<file path="config.mk">
export PLATFORM = asap7
export DESIGN_NAME = seq_comparator
export DESIGN_NICKNAME = d
export VERILOG_FILES = /design/src/rtl/seq_comparator.sv
export SDC_FILE = /design/constraint.sdc
export NUM_CORES = 1
export LEC_CHECK = 0
export ABC_AREA = 1
export BUFFER_PORTS_ARGS = -buffer_cell BUFx3_ASAP7_75t_R
export CAP_MARGIN = 5
export CORE_MARGIN = 2.5
export CORE_UTILIZATION = 30
export CORNER = BC
export CTS_BUF_LIST = BUFx4_ASAP7_75t_R
export DETAILED_ROUTE_END_ITERATION = 8
export HOLD_SLACK_MARGIN = 6.0
export PLACE_DENSITY_LB_ADDON = 0.25
export REMOVE_ABC_BUFFERS = 1
export SYNTH_ARGS = -nofsm -noshare
export SYNTH_HDL_FRONTEND = slang
export SYNTH_SLANG_ARGS = --single-unit
</file>
<file path="constraint.sdc">
# times in ps, capacitances in fF
create_clock -name CLK -period 400 [get_ports CLK]
set_input_delay 20 -clock CLK [delete_from_list [all_inputs] [get_ports CLK]]
set_output_delay 20 -clock CLK [all_outputs]
set_load 2 [all_outputs]
</file>
<file path="src/rtl/seq_comparator.sv">
// Sequential comparator with a single registered output stage, running max/min accumulator
// and a saturating true-compare counter. Define SEQ_COMPARATOR_SIGNED_EN for two's-complement ordering.
module seq_comparator #(
  parameter int WIDTH     = 4,
  parameter int CNT_WIDTH = 8
) (
  input  logic                 CLK,
  input  logic                 RST_N,
  input  logic [WIDTH-1:0]     A,
  input  logic [WIDTH-1:0]     B,
  input  logic [2:0]           OP,
  input  logic                 IN_VALID,
  output logic                 IN_READY,
  input  logic                 CLEAR,
  output logic [WIDTH-1:0]     F,
  output logic                 OUT_VALID,
  input  logic                 OUT_READY,
  output logic [CNT_WIDTH-1:0] MATCH_COUNT
);

  typedef enum logic [2:0] {
    OP_EQ   = 3'd0,
    OP_GT   = 3'd1,
    OP_LT   = 3'd2,
    OP_MAX  = 3'd3,
    OP_MIN  = 3'd4,
    OP_RMAX = 3'd5,
    OP_RMIN = 3'd6,
    OP_RSVD = 3'd7
  } op_e;

  localparam logic [CNT_WIDTH-1:0] CNT_ONE = {{(CNT_WIDTH-1){1'b0}}, 1'b1};

  function automatic logic a_gt_b(input logic [WIDTH-1:0] a, input logic [WIDTH-1:0] b);
`ifdef SEQ_COMPARATOR_SIGNED_EN
    return $signed(a) > $signed(b);
`else
    return a > b;
`endif
  endfunction

  function automatic logic [WIDTH-1:0] max_of(input logic [WIDTH-1:0] a,
                                              input logic [WIDTH-1:0] b);
    return a_gt_b(b, a) ? b : a;
  endfunction

  function automatic logic [WIDTH-1:0] min_of(input logic [WIDTH-1:0] a,
                                              input logic [WIDTH-1:0] b);
    return a_gt_b(a, b) ? b : a;
  endfunction

  logic [WIDTH-1:0]     f_q, f_d;
  logic                 out_valid_q, out_valid_d;
  logic [WIDTH-1:0]     acc_q, acc_d;
  logic                 acc_vld_q, acc_vld_d;
  logic [CNT_WIDTH-1:0] cnt_q, cnt_d;

  logic                 accept;
  logic                 is_cmp;
  logic                 run_upd;
  logic                 cmp_bit;
  logic [WIDTH-1:0]     result;
  logic [WIDTH-1:0]     acc_base;
  logic [WIDTH-1:0]     acc_next;
  logic [CNT_WIDTH-1:0] cnt_base;

  // Ready depends only on the output register and downstream, never on IN_VALID.
  assign IN_READY = ~out_valid_q | OUT_READY;
  assign accept   = IN_VALID & IN_READY;

  always_comb begin
    is_cmp   = 1'b0;
    run_upd  = 1'b0;
    cmp_bit  = 1'b0;
    result   = '0;
    // A coincident CLEAR makes this sample the first one of a fresh run.
    acc_base = (acc_vld_q & ~CLEAR) ? acc_q : A;
    acc_next = acc_base;

    case (op_e'(OP))
      OP_EQ: begin
        is_cmp  = 1'b1;
        cmp_bit = (A == B);
      end
      OP_GT: begin
        is_cmp  = 1'b1;
        cmp_bit = a_gt_b(A, B);
      end
      OP_LT: begin
        is_cmp  = 1'b1;
        cmp_bit = a_gt_b(B, A);
      end
      OP_MAX:  result = max_of(A, B);
      OP_MIN:  result = min_of(A, B);
      OP_RMAX: begin
        run_upd  = 1'b1;
        acc_next = max_of(acc_base, A);
        result   = acc_next;
      end
      OP_RMIN: begin
        run_upd  = 1'b1;
        acc_next = min_of(acc_base, A);
        result   = acc_next;
      end
      default: result = '0;
    endcase

    if (is_cmp) begin
      result = {{(WIDTH-1){1'b0}}, cmp_bit};
    end
  end

  always_comb begin
    f_d         = f_q;
    out_valid_d = out_valid_q;
    if (accept) begin
      f_d         = result;
      out_valid_d = 1'b1;
    end else if (OUT_READY) begin
      out_valid_d = 1'b0;
    end

    acc_d     = acc_q;
    acc_vld_d = acc_vld_q;
    if (CLEAR) begin
      acc_d     = '0;
      acc_vld_d = 1'b0;
    end
    if (accept && run_upd) begin
      acc_d     = acc_next;
      acc_vld_d = 1'b1;
    end

    cnt_base = CLEAR ? '0 : cnt_q;
    cnt_d    = cnt_base;
    if (accept && is_cmp && cmp_bit && (cnt_base != '1)) begin
      cnt_d = cnt_base + CNT_ONE;
    end
  end

  always_ff @(posedge CLK or negedge RST_N) begin
    if (!RST_N) begin
      f_q         <= '0;
      out_valid_q <= 1'b0;
      acc_q       <= '0;
      acc_vld_q   <= 1'b0;
      cnt_q       <= '0;
    end else begin
      f_q         <= f_d;
      out_valid_q <= out_valid_d;
      acc_q       <= acc_d;
      acc_vld_q   <= acc_vld_d;
      cnt_q       <= cnt_d;
    end
  end

  assign F           = f_q;
  assign OUT_VALID   = out_valid_q;
  assign MATCH_COUNT = cnt_q;

endmodule

</file>
==> results of run 1 <==
## Yosys cell counts
master | count | area (µm²)
BUFx2 | 1 | 0.0729
NAND2x2 | 2 | 0.292
OAI21x1 | 15 | 1.75
AND3x1 | 8 | 0.700
NAND2x1 | 27 | 2.36
BUFx6f | 2 | 0.292
INVx1 | 48 | 2.10
XOR2x2 | 4 | 0.642
AO32x1 | 1 | 0.117
OAI22x1 | 2 | 0.292
NAND3x1 | 10 | 1.60
INVx8 | 1 | 0.146
OA21x2 | 3 | 0.306
INVx3 | 1 | 0.0729
BUFx3 | 2 | 0.175
DFFASRHQNx1 | 18 | 6.82
AND2x2 | 5 | 0.437
OR4x1 | 3 | 0.306
NOR2x2 | 1 | 0.146
AO22x1 | 1 | 0.131
AOI21x1 | 29 | 3.38
XNOR2x2 | 3 | 0.481
NOR3x1 | 1 | 0.160
INVx2 | 3 | 0.175
AO21x1 | 10 | 0.875
AND2x4 | 1 | 0.146
AOI22x1 | 1 | 0.146
AND4x1 | 1 | 0.102
TIEHIx1 | 1 | 0.0437
NOR2x1 | 29 | 2.54
XNOR2x1 | 1 | 0.175
## routing by layer
metal  up-vias  track usage, %  share of wire, %
M7           -               0                 0
M6           0               0                 0
M5           0           0.819               3.2
M4          17            1.44               9.2
M3          81            6.58                46
M2        1111            7.88                42
M1         820               -                 -
## state kept, by name (all words and copies together) (netlist names)
| register | cells |
|---|---|
| F | 4 |
| MATCH_COUNT | 8 |
| OUT_VALID | 1 |
| acc_q | 4 |
| acc_vld_q | 1 |
## stage by stage
stage                     utilization, %  hold slack [ps]  instances  worst slack [ps]  cell area, µm²
after CTS                           37.5             9.46        352               171            32.4
final                               37.5             9.35        352               171            32.4
after global routing                37.5             10.1        352               158            32.4
after global placement              36.8             23.7        344               168            31.7
after floorplan                        -             3.10        247               188            27.2
after detailed placement            36.8             23.7        344               168            31.7
## kinds of logic (layout without fill, tap and decap cells)
logic type	Yosys count	after routing	share of synthesized area, %
AO/OA/AOI/OAI	62	62	25.9
XOR/XNOR	8	8	4.81
buffers and inverters	58	90	11.2
flip-flops	18	18	25.3
other	1	18	0.162
AND/OR/NAND/NOR	88	88	32.6
## power breakdown
group	leakage, nW	switching, mW	total (mW)	internal [mW]
registers	1.90	0.00220	0.0505	0.0483
logic	14.5	0.0492	0.0772	0.0280
clock network	0.228	0.0209	0.0390	0.0181
total	16.6	0.0723	0.167	0.0944
## area by class of cell
| type | instances | share of cell area [%] |
|---|---|---|
| multi-input cells | 158 | 52.8 |
| well taps | 68 | 6.12 |
| clock buffers | 3 | 0.946 |
| tie cells | 18 | 2.43 |
| flip-flops and latches | 18 | 21.1 |
| repair buffers | 34 | 8.96 |
| inverters | 53 | 7.70 |
## what timing repair did
action,CTS,global route
resized for setup,0,0
endpoints found under the hold margin,19,0
hold buffers,5,0
## worst max-delay path, delay by kind of cell (launching register included)
family / cells / cell delay, ps
simple gates: 5 / 93
buf+inv: 1 / 10
compound gates: 4 / 58
flops: 1 / 52
## final timing paths
check / startpoint / to / slack (ps) / cells after the start
worst max-delay path: acc_vld_q$_DFFE_PN0P_ / acc_q[2]$_DFFE_PN0P_ / 171 / 10
worst min-delay path: RST_N / MATCH_COUNT[1]$_DFF_PN0_ / 9 / 3
worst max register to register: acc_vld_q$_DFFE_PN0P_ / acc_q[2]$_DFFE_PN0P_ / 171 / 10
worst min register to register: F[3]$_DFFE_PN0P_ / F[3]$_DFFE_PN0P_ / 41 / 1
max in group asynchronous: RST_N / acc_vld_q$_DFFE_PN0P_ / 376 / 3
min in group CLK: OUT_READY / OUT_VALID$_DFFE_PN0P_ / 9 / 4
==> reports/metrics.yaml, run 1 <==
synthesis.instances: 235
rsz0062_at_grt: "no"
grt_pass1_wl_um: 956
viasPerCell: 5.76
crit_path_start_kind: "register"
crit_path_max_fanout: 14
syn_avg_cell_area_um2: 0.115
drive_gt1_share_pct: 21.5
clkSlewWorstSetupHoldPaths_ps: 15
synth-seq-cells: 18
rows: 34
dieArea_um2: 210
cts_tree: "done"
p_leak_nw: 16.6
finalSetupTns_ps: 0
final_cell_mix: "48 x INVx1, 29 x NOR2x1, 29 x AOI21x1, 29 x BUFx3, 27 x NAND2x1"
setup.worst_path.end_class: "register"
numCtsBuffers: 3
layout_min_cycle_time_ps: 229
grt_overflow: 0
synthToLayoutAreaGrowth_pct: 20.0
synth_cell_types: 31
cts_max_level: 1
timing.fmax_mhz: 4370
cp_cell_sequence: "NOR2x2, AOI21x1, NOR2x1, NOR2x1, NAND2x1, INVx1, NOR2x1, AOI21x1, AOI21x1, OAI21x1"
wl_m2_um: 251
hp-class: "in2async"
maxCapViolations: 0
ys_warn_count: 1
die_h_um: 14.5
final_antenna_net_count: 0
synth_area_um2: 27.0
place.gp.congestion: 0.560
clock_latency_ps: 38
drtIter0Drc: 5
worstPathArrival_ps: 253
grt_pass1_vias: 1895
dr.pass1.iters: 2
layout.nets: 302
routed_wl_um: 600
slowest_delay_ps: 52
powerDensity_mw_per_mm2: 5150
die_x_um: 14.5
required_ps: 424
num_vias: 2029
critical_path_class: "reg2reg"
cts_buffer_depth: 2
max_slew.worst_pin.slew_ps: 71.3
cts.sinks: 18
antenna_cells: 0
multi_input_area_um2: 17.1
core_area_um2: 86.3
ff_latch_area_um2: 6.82
start_util_pct: 31.3
yosysSeqAreaShare_pct: 25.3
slew_headroom_pct: 77.7
grt_max_degree: 19
fillCellCount: 463
drc: 0
cts_root_buf: "BUFx4"
p_total_mw: 0.167
post-dp-hpwl_um: 501
setup_viol: 0
slowest_stage: "DFFASRHQNx1"
track_usage_pct: 3.44
ir_drop_v: 0.00115
outcome: "completed"
slew_violations: 0
wl_per_cell_um: 1.70
m3_length_um: 274
post-cts-setup-buffers: 0
io_buffers: 29
final_common_cell: "INVx1"
io_pins: 30
hold_viol_final: 0
finClkSkew_ps: 1.72
fin_crit_sh_pct: 57.2
wl_m4_um: 55
No activity file was read; power rests on OpenSTA's default activity.
==> inputs of run 2 (changes only) <==
clock period = 230 ps   (was 400 ps; I/O delays follow)
==> run 2 against run 1 <==
Clock power increased by 87%. Fmax up 5.5%. Power up 81%. Global-route usage up 0.12 points. Sequential power increased by 74%. Routed wire length increased by 0.67%. First-iteration DRC count rose to 9.2 times the previous value. Count of clock-buffer cells in the layout unchanged. Sequential share of layout area decreased by 0.70 points. Register-to-register slack lost 160 ps. Combinational power grew 81%. Largest cell class unchanged. Largest power group unchanged.
==> reports/metrics.yaml, run 2 (synthesis results as in run 1) <==
final_common_cell: "INVx1"  # unchanged
p_leak_nw: 17.6  # was 16.6 nW
grt_pass1_vias: 2002  # was 1895
m3_length_um: 285  # was 274 µm
rows: 34  # unchanged
numCtsBuffers: 3  # unchanged
multi_input_area_um2: 17.1  # unchanged
max_slew.worst_pin.slew_ps: 71.2  # was 71.3 ps
hp-class: "in2reg"  # was in2async
die_h_um: 14.5  # unchanged
antenna_cells: 0  # unchanged
ir_drop_v: 0.00220  # was 0.00115 V
hold_viol_final: 0  # unchanged
routed_wl_um: 604  # was 600 µm
post-dp-hpwl_um: 514  # was 501 µm
die_x_um: 14.5  # unchanged
cts_tree: "done"  # unchanged
drtIter0Drc: 46  # was 5
core_area_um2: 86.3  # unchanged
rsz0062_at_grt: "no"  # unchanged
critical_path_class: "reg2reg"  # unchanged
cts_root_buf: "BUFx4"  # unchanged
dr.pass1.iters: 2  # unchanged
crit_path_max_fanout: 6  # was 14
setup.worst_path.end_class: "register"  # unchanged
final_antenna_net_count: 0  # unchanged
place.gp.congestion: 0.592  # was 0.560
worstPathArrival_ps: 243  # was 253 ps
drive_gt1_share_pct: 24.9  # was 21.5%
slew_headroom_pct: 77.7  # about the same
cp_cell_sequence: "NOR2x1, AND3x1, INVx1, NOR2x1, AND2x2, AOI21x1, NAND3x1, XOR2x2"  # was NOR2x2, AOI21x1, NOR2x1, NOR2x1, NAND2x1, INVx1, NOR2x1, AOI21x1, AOI21x1, OAI21x1
ff_latch_area_um2: 6.82  # unchanged
layout.nets: 314  # was 302
crit_family: "simple AND/OR/NAND/NOR gates"  # unchanged
synthToLayoutAreaGrowth_pct: 24.1  # was 20.0%
cts_max_level: 1  # unchanged
maxCapViolations: 0  # unchanged
cts_buffer_depth: 2  # unchanged
powerDensity_mw_per_mm2: 8990  # was 5150 mW/mm²
p_total_mw: 0.301  # was 0.167 mW
fin_crit_sh_pct: 94.3  # was 57.2%
dieArea_um2: 210  # unchanged
slew_violations: 0  # unchanged
grt_pass1_wl_um: 994  # was 956 µm
required_ps: 256  # was 424 ps
layout_min_cycle_time_ps: 217  # was 229 ps
num_vias: 2019  # was 2029
setup_viol: 0  # unchanged
finalSetupTns_ps: 0  # unchanged
grt_max_degree: 19  # unchanged
fillCellCount: 474  # was 463
wl_m2_um: 244  # was 251 µm
clock_latency_ps: 38  # about the same
wl_per_cell_um: 1.65  # was 1.70 µm
clkSlewWorstSetupHoldPaths_ps: 16  # was 15 ps
final_cell_mix: "48 x INVx1, 36 x BUFx3, 29 x NOR2x1, 29 x AOI21x1, 27 x NAND2x1"  # was 48 x INVx1, 29 x NOR2x1, 29 x AOI21x1, 29 x BUFx3, 27 x NAND2x1
drc: 0  # unchanged
io_buffers: 29  # unchanged
outcome: "completed"  # unchanged
cp.buffers_inverters: 1  # unchanged
slowest_stage: "DFFASRHQNx1"  # unchanged
wl_m4_um: 51  # was 55 µm
timing.fmax_mhz: 4610  # was 4370 MHz
slowest_delay_ps: 52  # about the same
track_usage_pct: 3.57  # was 3.44%
crit_path_start_kind: "register"  # unchanged
cts.sinks: 18  # unchanged
viasPerCell: 5.53  # was 5.76
grt_overflow: 0  # unchanged
start_util_pct: 31.3  # unchanged
largest_register_ff_count: 8  # unchanged
crit_top_cell: "NOR2x1"
finClkSkew_ps: 1.67  # was 1.72 ps
io_pins: 30  # unchanged
==> run 2: timing repair <==
item                                    4_1_cts  5_1_grt
setup buffers                                 0        2
endpoints found under the setup margin        0        3
hold buffers                                  9        0
gates resized for setup                       0        0
endpoints found under the hold margin        24        0
==> run 2: path summary, 6_finish.rpt <==
kind                                          start                       end  slack (ps)  depth (start not counted)
setup / recovery           MATCH_COUNT[0]$_DFF_PN0_  MATCH_COUNT[3]$_DFF_PN0_          13                          8
hold / removal                                CLEAR  MATCH_COUNT[5]$_DFF_PN0_           7                          3
setup reg to reg           MATCH_COUNT[0]$_DFF_PN0_  MATCH_COUNT[3]$_DFF_PN0_          13                          8
hold reg to reg                    F[3]$_DFFE_PN0P_          F[3]$_DFFE_PN0P_          40                          1
max in group asynchronous                     RST_N  MATCH_COUNT[7]$_DFF_PN0_         205                          4
min in group asynchronous                     RST_N     OUT_VALID$_DFFE_PN0P_          12                          4
==> run 2: area by class of cell <==
type / count / area share [%]
well taps: 68 / 5.92
multi-input cells: 158 / 51.0
inverters: 53 / 7.44
flip-flops and latches: 18 / 20.4
repair buffers: 46 / 11.8
clock buffers: 3 / 0.914
tie cells: 18 / 2.35
clock inverters: 1 / 0.174
==> run 2: worst reg2reg max path, stage by stage (launching register included) <==
cell and delay (ps):
DFFASRHQNx1 52, NOR2x1 14, AND3x1 24, INVx1 9, NOR2x1 13, AND2x2 20, AOI21x1 22, NAND3x1 24
XOR2x2 27
==> run 2: through the flow <==
stage | hold WS [ps] | setup WS, ps | cell area (µm²) | cells | util [%]
after floorplan | -5.40 | 18.2 | 27.2 | 247 | -
after global placement | 14.9 | 15.2 | 32.2 | 350 | 37.4
after detailed placement | 15.3 | 13.4 | 32.2 | 350 | 37.4
after CTS | 7.23 | 11.5 | 33.3 | 363 | 38.6
after global routing | 7.94 | 2.37 | 33.5 | 365 | 38.8
final | 7.13 | 13.2 | 33.5 | 365 | 38.8
==> run 2: report_power, final <==
group          total, mW  switching, mW  internal (mW)  leakage (nW)
clock network     0.0730         0.0401         0.0328         0.261
registers         0.0877        0.00381         0.0839          1.90
logic              0.140         0.0868         0.0536          15.4
==> run 2: metal layers <==
layer / GRT usage [%] / up-vias / part of all wire, %
M3: 7.06 / 77 / 47
M2: 7.90 / 1081 / 40
M6: 0 / 0 / 0
M4: 1.40 / 17 / 8.4
M1: - / 844 / -
M5: 0.895 / 0 / 3.8
M7: 0 / - / 0
==> inputs of run 3 (changes only) <==
REMOVE_ABC_BUFFERS = default   (was 1)
==> run 3 against run 2 <==
Fmax is 2.2% lower. Via count rose by 2.7%. Design area fell by 0.17%. Sequential cell count did not move. Power shrank 0.46%. Hold slack worse by 0.72 ps. Clock power down 2%. Critical path depth unchanged. First-iteration DRC count down 28%. Routed wire length is 0.50% higher.
==> reports/metrics.yaml, run 3 (synthesis results as in run 1) <==
track_usage_pct: 3.52  # was 3.57%
numCtsBuffers: 3  # unchanged
largest_register_ff_count: 8  # unchanged
die_h_um: 14.5  # unchanged
min_path_cells: 4  # was 3
crit_path_start_kind: "register"  # unchanged
placed_area_um2: 32.1  # was 32.2 µm²
finClkSkew_ps: 1.51  # was 1.67 ps
timing.fmax_mhz: 4510  # was 4610 MHz
post-dp-hpwl_um: 510  # was 514 µm
grt_pass1_vias: 1946  # was 2002
top_layer_used: "M5"  # unchanged
layout_min_cycle_time_ps: 222  # was 217 ps
rows: 34  # unchanged
drtIter0Drc: 33  # was 46
wl_m4_um: 55  # was 51 µm
final_antenna_net_count: 0  # unchanged
timing.rr.start: "MATCH_COUNT[0]$_DFF_PN0_"  # unchanged
wl_m2_um: 255  # was 244 µm
ir_drop_v: 0.00217  # was 0.00220 V
dr.pass1.iters: 4  # was 2
core_area_um2: 86.3  # unchanged
grt_max_degree: 19  # unchanged
dieArea_um2: 210  # unchanged
synthToLayoutAreaGrowth_pct: 23.9  # was 24.1%
final_core_util_pct: 38.8  # about the same
slew_headroom_pct: 79.5  # was 77.7%
final_common_cell: "INVx1"  # unchanged
setup.worst_path.end_class: "register"  # unchanged
hold-worst-slack_ps: 6.41  # was 7.13 ps
min_to: "MATCH_COUNT[7]$_DFF_PN0_"  # was MATCH_COUNT[5]$_DFF_PN0_
antenna_cells: 0  # unchanged
crit_path_max_fanout: 6  # unchanged
clkSlewWorstSetupHoldPaths_ps: 16  # about the same
cts.sinks: 18  # unchanged
cts_tree: "done"  # unchanged
hold_viol_final: 0  # unchanged
fillCellCount: 443  # was 474
outcome: "completed"  # unchanged
maxCapViolations: 0  # unchanged
drc: 0  # unchanged
io_buffers: 29  # unchanged
grt_overflow: 0  # unchanged
powerDensity_mw_per_mm2: 8960  # was 8990 mW/mm²
hp-class: "in2reg"  # unchanged
cts_root_buf: "BUFx4"  # unchanged
fin_crit_sh_pct: 96.4  # was 94.3%
die_x_um: 14.5  # unchanged
ctsResizeCount: 0  # unchanged
final_cell_mix: "48 x INVx1, 36 x BUFx3, 30 x NOR2x1"  # was 48 x INVx1, 36 x BUFx3, 29 x NOR2x1, 29 x AOI21x1, 27 x NAND2x1
rrSetupSlack_ps: 8  # was 13 ps
setup_viol: 0  # unchanged
critical_path_class: "reg2reg"  # unchanged
required_ps: 256  # about the same
p_leak_nw: 17.4  # was 17.6 nW
clock_latency_ps: 38  # about the same
m3_length_um: 275  # was 285 µm
drive_gt1_share_pct: 24.6  # was 24.9%
cts_max_level: 1  # unchanged
viasPerCell: 5.68  # was 5.53
place.gp.congestion: 0.563  # was 0.592
min-delay-start: "CLEAR"  # unchanged
cts_buffer_depth: 2  # unchanged
timing.rr.end: "MATCH_COUNT[5]$_DFF_PN0_"  # was MATCH_COUNT[3]$_DFF_PN0_
final_cell_area_um2: 33.4  # was 33.5 µm²
layout.nets: 314  # unchanged
num_vias: 2074  # was 2019
worstRegToRegCells: 8  # unchanged
slew_violations: 0  # unchanged
max_slew.worst_pin.slew_ps: 65.5  # was 71.2 ps
io_pins: 30  # unchanged
start_util_pct: 31.3  # unchanged
worstPathArrival_ps: 248  # was 243 ps
wl_per_cell_um: 1.66  # was 1.65 µm
routed_wl_um: 607  # was 604 µm
rsz0062_at_grt: "yes"  # was no
grt_pass1_wl_um: 968  # was 994 µm
-- run 3: through the flow --
stage	setup WS (ps)	instances	TNS (ps)	power, mW
after global placement	10.3	348	0	0.226
after global routing	-1.51	365	-2.31	0.313
after CTS	8.57	360	0	0.300
final	8.26	365	0	0.300
after floorplan	19.3	252	0	0.192
after detailed placement	11.2	348	0	0.226
-- run 3: cell type report --
type	count	area (µm²)	share of cell area, %
clock buffers	3	0.306	0.916
repair buffers	45	3.81	11.4
flip-flops and latches	18	6.82	20.4
well taps	68	1.98	5.93
multi-input cells	159	17.2	51.4
tie cells	18	0.787	2.35
clock inverters	1	0.0583	0.174
inverters	53	2.49	7.46
-- run 3: worst max-delay path by stage --
| stage | start | cells after the start | endpoint |
|---|---|---|---|
| 6_report | MATCH_COUNT[0]$_DFF_PN0_ | 8 | MATCH_COUNT[5]$_DFF_PN0_ |
| 5_1_grt | acc_vld_q$_DFFE_PN0P_ | 10 | F[0]$_DFFE_PN0P_ |
| 4_1_cts | MATCH_COUNT[0]$_DFF_PN0_ | 8 | MATCH_COUNT[5]$_DFF_PN0_ |
| 3_5_place_dp | MATCH_COUNT[0]$_DFF_PN0_ | 8 | MATCH_COUNT[5]$_DFF_PN0_ |
| 3_3_place_gp | MATCH_COUNT[0]$_DFF_PN0_ | 8 | MATCH_COUNT[3]$_DFF_PN0_ |
| 2_1_floorplan | acc_vld_q$_DFFE_PN0P_ | 10 | acc_q[0]$_DFFE_PN0P_ |
-- run 3: report_power, final --
| group | switching (mW) | internal [mW] |
|---|---|---|
| clock | 0.0391 | 0.0328 |
| sequential | 0.00414 | 0.0839 |
| combinational | 0.0869 | 0.0528 |
| total | 0.130 | 0.169 |
-- run 3: worst max-delay path, cell delays in order (launching register included) --
cell,delay [ps]
DFFASRHQNx1,51
NOR2x1,19
AND3x1,26
INVx1,9
NOR2x1,13
AND2x2,19
AOI21x1,21
NAND3x1,25
XNOR2x2,25
-- run 3: metal layers --
| layer | global-route usage, % | up-vias |
|---|---|---|
| M1 | - | 845 |
| M2 | 7.98 | 1134 |
| M3 | 6.62 | 79 |
| M4 | 1.55 | 16 |
| M5 | 0.952 | 0 |
| M6 | 0 | 0 |
| M7 | 0 | - |
-- run 3: timing repair --
| item | in CTS | in global routing |
|---|---|---|
| hold buffers | 8 | 1 |
| setup endpoints to repair | 0 | 6 |
| hold endpoints to repair | 22 | 1 |
| setup buffers | 0 | 3 |
